[config.mk]
export PLATFORM = ihp-sg13g2
export DESIGN_NAME = memory_handler
export DESIGN_NICKNAME = d
export VERILOG_FILES = /design/src/rtl/memory_pkg.sv /design/src/rtl/byte_lane.sv /design/src/rtl/memory_handler.sv
export SDC_FILE = /design/constraint.sdc
export NUM_CORES = 1
export LEC_CHECK = 0
export BUFFER_PORTS_ARGS = -buffer_cell sg13g2_buf_2
export CORE_MARGIN = 30
export CORE_UTILIZATION = 51
export CTS_CLUSTER_DIAMETER = 120
export DETAILED_ROUTE_END_ITERATION = 8
export GPL_TIMING_DRIVEN = 0
export PLACE_DENSITY = 0.82
export SLEW_MARGIN = 10
export SYNTH_ARGS = -nofsm -noshare
export SYNTH_HDL_FRONTEND = slang
export SYNTH_HIERARCHICAL = 1
export SYNTH_SLANG_ARGS = --single-unit
[constraint.sdc]
create_clock -name clk -period 2.6 [get_ports clk]
set_clock_uncertainty 0.15 [all_clocks]
set_input_delay 0.26 -clock clk [delete_from_list [all_inputs] [get_ports clk]]
set_output_delay 0.26 -clock clk [all_outputs]
set_load 0.01 [all_outputs]
[src/rtl/memory_pkg.sv]
// Shared types and constants for the data-memory port.
package memory_pkg;

    typedef enum logic [1:0] {
        IDLE = 2'd0,
        WAIT = 2'd1,
        DONE = 2'd2
    } mem_state_t;

    localparam logic [3:0] BYTE_SEL_BASE          = 4'b0001;
    localparam int         TIMEOUT_CYCLES_DEFAULT = 255;

endpackage

[src/rtl/byte_lane.sv]
// Byte-lane steering: bus byte enables, replicated store data and load-byte extraction.
module byte_lane
    import memory_pkg::*;
(
    input  logic        byte_access_i,
    input  logic [1:0]  lane_i,
    input  logic [31:0] store_data_i,
    input  logic [31:0] rdata_i,
    output logic [3:0]  sel_o,
    output logic [31:0] wdata_o,
    output logic [31:0] load_value_o
);

    logic [7:0] load_byte;

    always_comb begin
        load_byte = rdata_i[7:0];
        case (lane_i)
            2'd0: load_byte = rdata_i[7:0];
            2'd1: load_byte = rdata_i[15:8];
            2'd2: load_byte = rdata_i[23:16];
            2'd3: load_byte = rdata_i[31:24];
            default: load_byte = rdata_i[7:0];
        endcase
    end

    assign sel_o        = byte_access_i ? (BYTE_SEL_BASE << lane_i) : 4'hF;
    assign wdata_o      = byte_access_i ? {4{store_data_i[7:0]}} : store_data_i;
    assign load_value_o = byte_access_i ? {24'b0, load_byte} : rdata_i;

endmodule

[src/rtl/memory_handler.sv]
// Single-outstanding load/store port with req/ack bus handshake and core stall.
// Optional wait-state timeout with sticky bus_error: define MEMORY_HANDLER_TIMEOUT_EN.
module memory_handler
    import memory_pkg::*;
#(
    parameter int TIMEOUT_CYCLES = TIMEOUT_CYCLES_DEFAULT
) (
    input  logic        clk,
    input  logic        rst,
    input  logic        mem_read,
    input  logic        mem_write,
    input  logic        byte_access,
    input  logic [31:0] address,
    input  logic [31:0] store_data,
    output logic [31:0] memory_value,
    output logic        stall,
    output logic        bus_req,
    output logic        bus_we,
    output logic [31:0] bus_addr,
    output logic [31:0] bus_wdata,
    output logic [3:0]  bus_sel,
    input  logic        bus_ack,
    input  logic [31:0] bus_rdata
`ifdef MEMORY_HANDLER_TIMEOUT_EN
    ,
    output logic        bus_error
`endif
);

    // state | meaning
    // IDLE  | no access in flight; a request is latched and stalls the core
    // WAIT  | bus_req held with stable bus fields until bus_ack (or timeout)
    // DONE  | one-cycle completion; stall drops so the core advances once

    if (TIMEOUT_CYCLES < 1 || TIMEOUT_CYCLES > 256) begin : g_bad_timeout
        $error("memory_handler: TIMEOUT_CYCLES must be in 1..256");
    end

    mem_state_t  state_q, state_d;
    logic        we_q;
    logic        byte_q;
    logic [1:0]  lane_q;
    logic [29:0] addr_q;
    logic [31:0] sdata_q;
    logic [31:0] mem_value_q;

    logic        req;
    logic        start;
    logic        in_wait;
    logic        ack_take;
    logic [3:0]  lane_sel;
    logic [31:0] lane_wdata;
    logic [31:0] load_value;

    assign req      = mem_read | mem_write;
    assign start    = (state_q == IDLE) & req;
    assign in_wait  = (state_q == WAIT);
    assign ack_take = in_wait & bus_ack;

`ifdef MEMORY_HANDLER_TIMEOUT_EN
    localparam logic [7:0] TIMEOUT_LAST = 8'(TIMEOUT_CYCLES - 1);

    logic [7:0] wait_cnt_q;
    logic       error_q;
    logic       timeout_hit;

    // ack in the same cycle as the limit takes priority over the abort
    assign timeout_hit = in_wait & ~bus_ack & (wait_cnt_q == TIMEOUT_LAST);

    always_ff @(posedge clk or posedge rst) begin
        if (rst) begin
            wait_cnt_q <= 8'd0;
            error_q    <= 1'b0;
        end else begin
            if (start) begin
                wait_cnt_q <= 8'd0;
            end else if (in_wait) begin
                wait_cnt_q <= wait_cnt_q + 8'd1;
            end
            if (timeout_hit) begin
                error_q <= 1'b1;
            end
        end
    end

    assign bus_error = error_q;
`else
    logic timeout_hit;
    assign timeout_hit = 1'b0;
`endif

    always_comb begin
        state_d = state_q;
        case (state_q)
            IDLE:    if (req) state_d = WAIT;
            WAIT:    if (bus_ack || timeout_hit) state_d = DONE;
            DONE:    state_d = IDLE;
            default: state_d = IDLE;
        endcase
    end

    always_ff @(posedge clk or posedge rst) begin
        if (rst) begin
            state_q     <= IDLE;
            we_q        <= 1'b0;
            byte_q      <= 1'b0;
            lane_q      <= 2'd0;
            addr_q      <= 30'd0;
            sdata_q     <= 32'd0;
            mem_value_q <= 32'd0;
        end else begin
            state_q <= state_d;
            if (start) begin
                we_q    <= mem_write;
                byte_q  <= byte_access;
                lane_q  <= address[1:0];
                addr_q  <= address[31:2];
                sdata_q <= store_data;
            end
            if (ack_take && !we_q) begin
                mem_value_q <= load_value;
            end
        end
    end

    byte_lane u_byte_lane (
        .byte_access_i (byte_q),
        .lane_i        (lane_q),
        .store_data_i  (sdata_q),
        .rdata_i       (bus_rdata),
        .sel_o         (lane_sel),
        .wdata_o       (lane_wdata),
        .load_value_o  (load_value)
    );

    // bus fields come only from latched state, so they cannot move during WAIT
    assign bus_req      = in_wait;
    assign bus_we       = in_wait & we_q;
    assign bus_addr     = in_wait ? {addr_q, 2'b00} : 32'd0;
    assign bus_wdata    = in_wait ? lane_wdata : 32'd0;
    assign bus_sel      = in_wait ? lane_sel : 4'd0;
    assign stall        = start | in_wait;
    assign memory_value = mem_value_q;

endmodule

Word-level counts from Yosys, hierarchy flattened
Cells that the tools add are included. Widths: inputs -> output; s select.

$add $sub $neg: 0. $mul: 0. Divide/modulo/power cells: 0. Order comparisons: 0. Equal/unequal tests: 6. Shift operators: 1. Mux-type cells: 10. Bitwise logic cells: 5. Reductions and logical operators: 5.

Operators by type and width (number): $mux 32 (4); $pmux 8 s4 (1); $mux 4 (2); $eq 2x1->1 const B (2); $eq 2x2->1 const B (2); $logic_not 2->1 (2); $mux 2 (2); $ne 2x2->1 const B (2); $pmux 2 s2 (1); $shl 1x2->4 const A (1); $and 1x1->1 (3); $or 1x1->1 (2); $reduce_and 2->1 (1); $logic_and 1x1->1 (1); $logic_not 1->1 (1).

Bits in registers: 100. Latch bits: 0. Memory bits (writable): 0. ROM bits: 0. Output and inout port bits: 103. Word-level logic and storage cells: 34. Memories kept: 0.

Logic depth before layout (Yosys ltp)
Depth after elaboration: 3. Gate-level depth with buffers: 6.

Hierarchy
The synthesis kept the hierarchy.

Modules (own cells, without submodules): memory_handler (times used 1, cells an instance 300, area each 7787.4 um^2, sequential area each 4898.9 um^2); byte_lane (times used 1, cells an instance 148, area each 1371.7 um^2, sequential area each 0.0 um^2).

Worst setup path after synthesis
OpenSTA, ideal clock, no wires.

Path kind: register to output. From: register state_q[0]. To: output bus_wdata[10]. Arrival time: 710 ps. Required time: 2190 ps. Setup slack: 1480 ps. Stages on the path, launching flop included: 6. Path through: dfrbpq_1 nor2b_1 buf_2 buf_2 buf_2 and2_1.

Cells in the longest elaborated chain, start to end: 2.

RTL lines: start: declaration (RTL line memory_handler.sv:39) `mem_state_t state_q, state_d;`; start signal: assignment (RTL line memory_handler.sv:112) `state_q <= state_d;`; $eq 2x1->1 (RTL line memory_handler.sv:57) `assign in_wait = (state_q == WAIT);`; $mux 32 (RTL line memory_handler.sv:140) `assign bus_wdata = in_wait ? lane_wdata : 32'd0;`; end: declaration (RTL line memory_handler.sv:20) `output logic [31:0] bus_wdata,`.

Every way passes these cells.

Final worst setup path
From: register state_q[0]. To: output bus_wdata[13].

Same word-level chain as after synthesis.

==> results.cfg <==
[floorplan]
core.rowCount = 35
start_util = 0.5188
tap_cells = 0
die-area_um2 = 37640
core_area_um2 = 17650
die_w_um = 194.0
ioPinCount = 205
die_y_um = 194.0

[routing]
drc = 0
first_pass_iters = 4
drtIter0Drc = 177
drt_wl_total_um = 26950
via_per_inst = 5.602
wl_per_cell_um = 33.98
via_count = 4442
postRouteAntennaNets = 0

[logic_synthesis]
ys_seq_area_frac = 0.5349
ys_ff_latch = 100
syn_inst = 448
yosysWarnings = 4
synthDistinctLibCells = 22
syn_avg_cell_area_um2 = 20.44
syn_area_um2 = 9159

[global_route]
grt_pass1_wl_um = 38350
grt_pass1_vias = 4765
grt_max_degree = 17
gr-total-overflow = 0
grt_use_total = 0.09500
antenna_found_initial = 0

[finish]
syn2layout_area_growth_pct = 40.77
layout_commonest_cell = buf_2
final_cells = 793
layout.nets = 885
utilization = 0.7303
regArea_um2 = 4899
fill_cells = 724
drive_gt1_frac = 0.3140
multi_input_area_um2 = 3431
final_cell_mix = buf_2 (211), mux2_1 (101), dfrbpq_1 (100)
diodes = 0

[cts]
clk_latency_ps = 330
cts_tree = done
clockBufferDepth = 2
ctsRootBufferMaster = buf_4
cts_max_level = 4
clk_pin_slew_ps = 40
clock-sinks = 100
cts_made_buffers = 17

[outcome]
violations = fanout limit
status = finished with violations

[timing]
finalSetupViolations = 0
hold_viol_final = 0
worstMarginPinSlew_ps = 365.6
rsz0062_at_grt = no
drv_fanout = 1
finalCritPeriodShare = 0.7886
maxSlewHeadroom = 0.8542
period_minus_slack_ps = 2050
max_freq_mhz = 487.7
finalMaxSlewViolations = 0
tns_ps = 0
whs_ps = 18.46

[place]
io_buffer_count = 202
place_congestion = 0.6049
dpl.hpwl_um = 20820
dp_cells = 696

[critical_path]
criticalPathCategory = reg -> out
startpoint_type = register
crit_arrival_ps = 1640
critPathRequiredTime_ps = 2190
critPathMaxFanout = 8
r2r_start = state_q[1]
startpoint = state_q[0]
worst_setup_path_end_kind = primary output

[power]
p_leak_uw = 0.4265
power_uw = 6733
power.density_nw_per_um2 = 522.2
peakVddDrop_v = 0.008414

[job]
drv_cap = 0

[worst_hold_path]
hold_class = in -> reg
holdCritStartpoint = mem_read
-- power breakdown --
group	internal (µW)	total (µW)	switching [µW]
Sequential	3040	3300	266
Combinational	1390	2560	1180
Clock	478	869	390
Total	4900	6730	1830
-- per-layer routing --
metal,vias to the layer above,share of wire,wire [µm],GRT usage
Metal4,0,0.023,617,0.001325
Metal5,-,0,0,0
Metal3,96,0.45,12230,0.1526
Metal1,2231,-,-,-
Metal2,2115,0.52,14100,0.2352
-- synth_stat cells (all sizes together) --
cell type    n  share of area
mux2       105           0.21
dfrbpq     100           0.53
and2        68          0.067
buf         40          0.070
inv         34          0.020
nor2b       27          0.027
o21ai       25          0.025
nor2        19          0.015
nand2       14          0.011
a221oi       8          0.013
a21oi        2         0.0020
nand2b       2         0.0020
a21o         1         0.0014
and3         1         0.0014
nor3         1        0.00099
tielo        1        0.00079
-- path summary, 6_finish.rpt --
kind	slack (ps)	cells past startpoint	to
worst min-delay path	20	3	state_q[0]
worst max-delay path	550	8	bus_wdata[13]
min in group asynchronous	290	4	memory_value[7]
worst max register to register	830	7	sdata_q[25]
max in group asynchronous	1430	6	addr_q[28]
worst min register to register	170	1	addr_q[25]
-- cell families (layout without fill, tap and decap cells) --
group,count (synthesis),after routing,synth area share
flip-flops,100,100,0.5349
AND/OR/NAND/NOR,132,132,0.1250
multiplexers,105,105,0.2088
other,1,2,0.0007924
AO/OA/AOI/OAI,36,36,0.04081
buffers and inverters,74,418,0.08974
-- final cells by class --
| type | instances | area share |
|---|---|---|
| timing repair buffer | 315 | 0.2536 |
| tie | 2 | 0.001126 |
| clock buffer | 17 | 0.03040 |
| multi-input combinational | 273 | 0.2661 |
| inverter | 34 | 0.01435 |
| clock inverter | 12 | 0.005066 |
| sequential | 100 | 0.3800 |
| buffer | 40 | 0.04939 |
-- repair_timing --
item	in CTS	in global routing
hold endpoints to repair	68	0
setup buffers	0	0
resized for setup	0	0
hold buffers	68	0
-- sequential cells by signal (all words and copies together), names as in the netlist --
register / cells
state_q: 2
byte_q: 1
addr_q: 30
memory_value: 32
we_q: 1
sdata_q: 32
lane_q: 2
-- through the flow --
step	area, µm²	setup WS (ps)
after detailed placement	11330	855.1
after global routing	12890	374.4
after CTS	12890	516.5
final	12890	549.7
after global placement	11000	-396.4
after floorplan	9166	260.4
-- critical path: stages, from the launching register on --
cell and delay (ps):
dfrbpq_1 210, nor2b_1 110, buf_2 130, buf_2 110
buf_1 190, buf_2 140, buf_1 180, and2_1 150
buf_2 100
(Power assumes the default switching activity.)
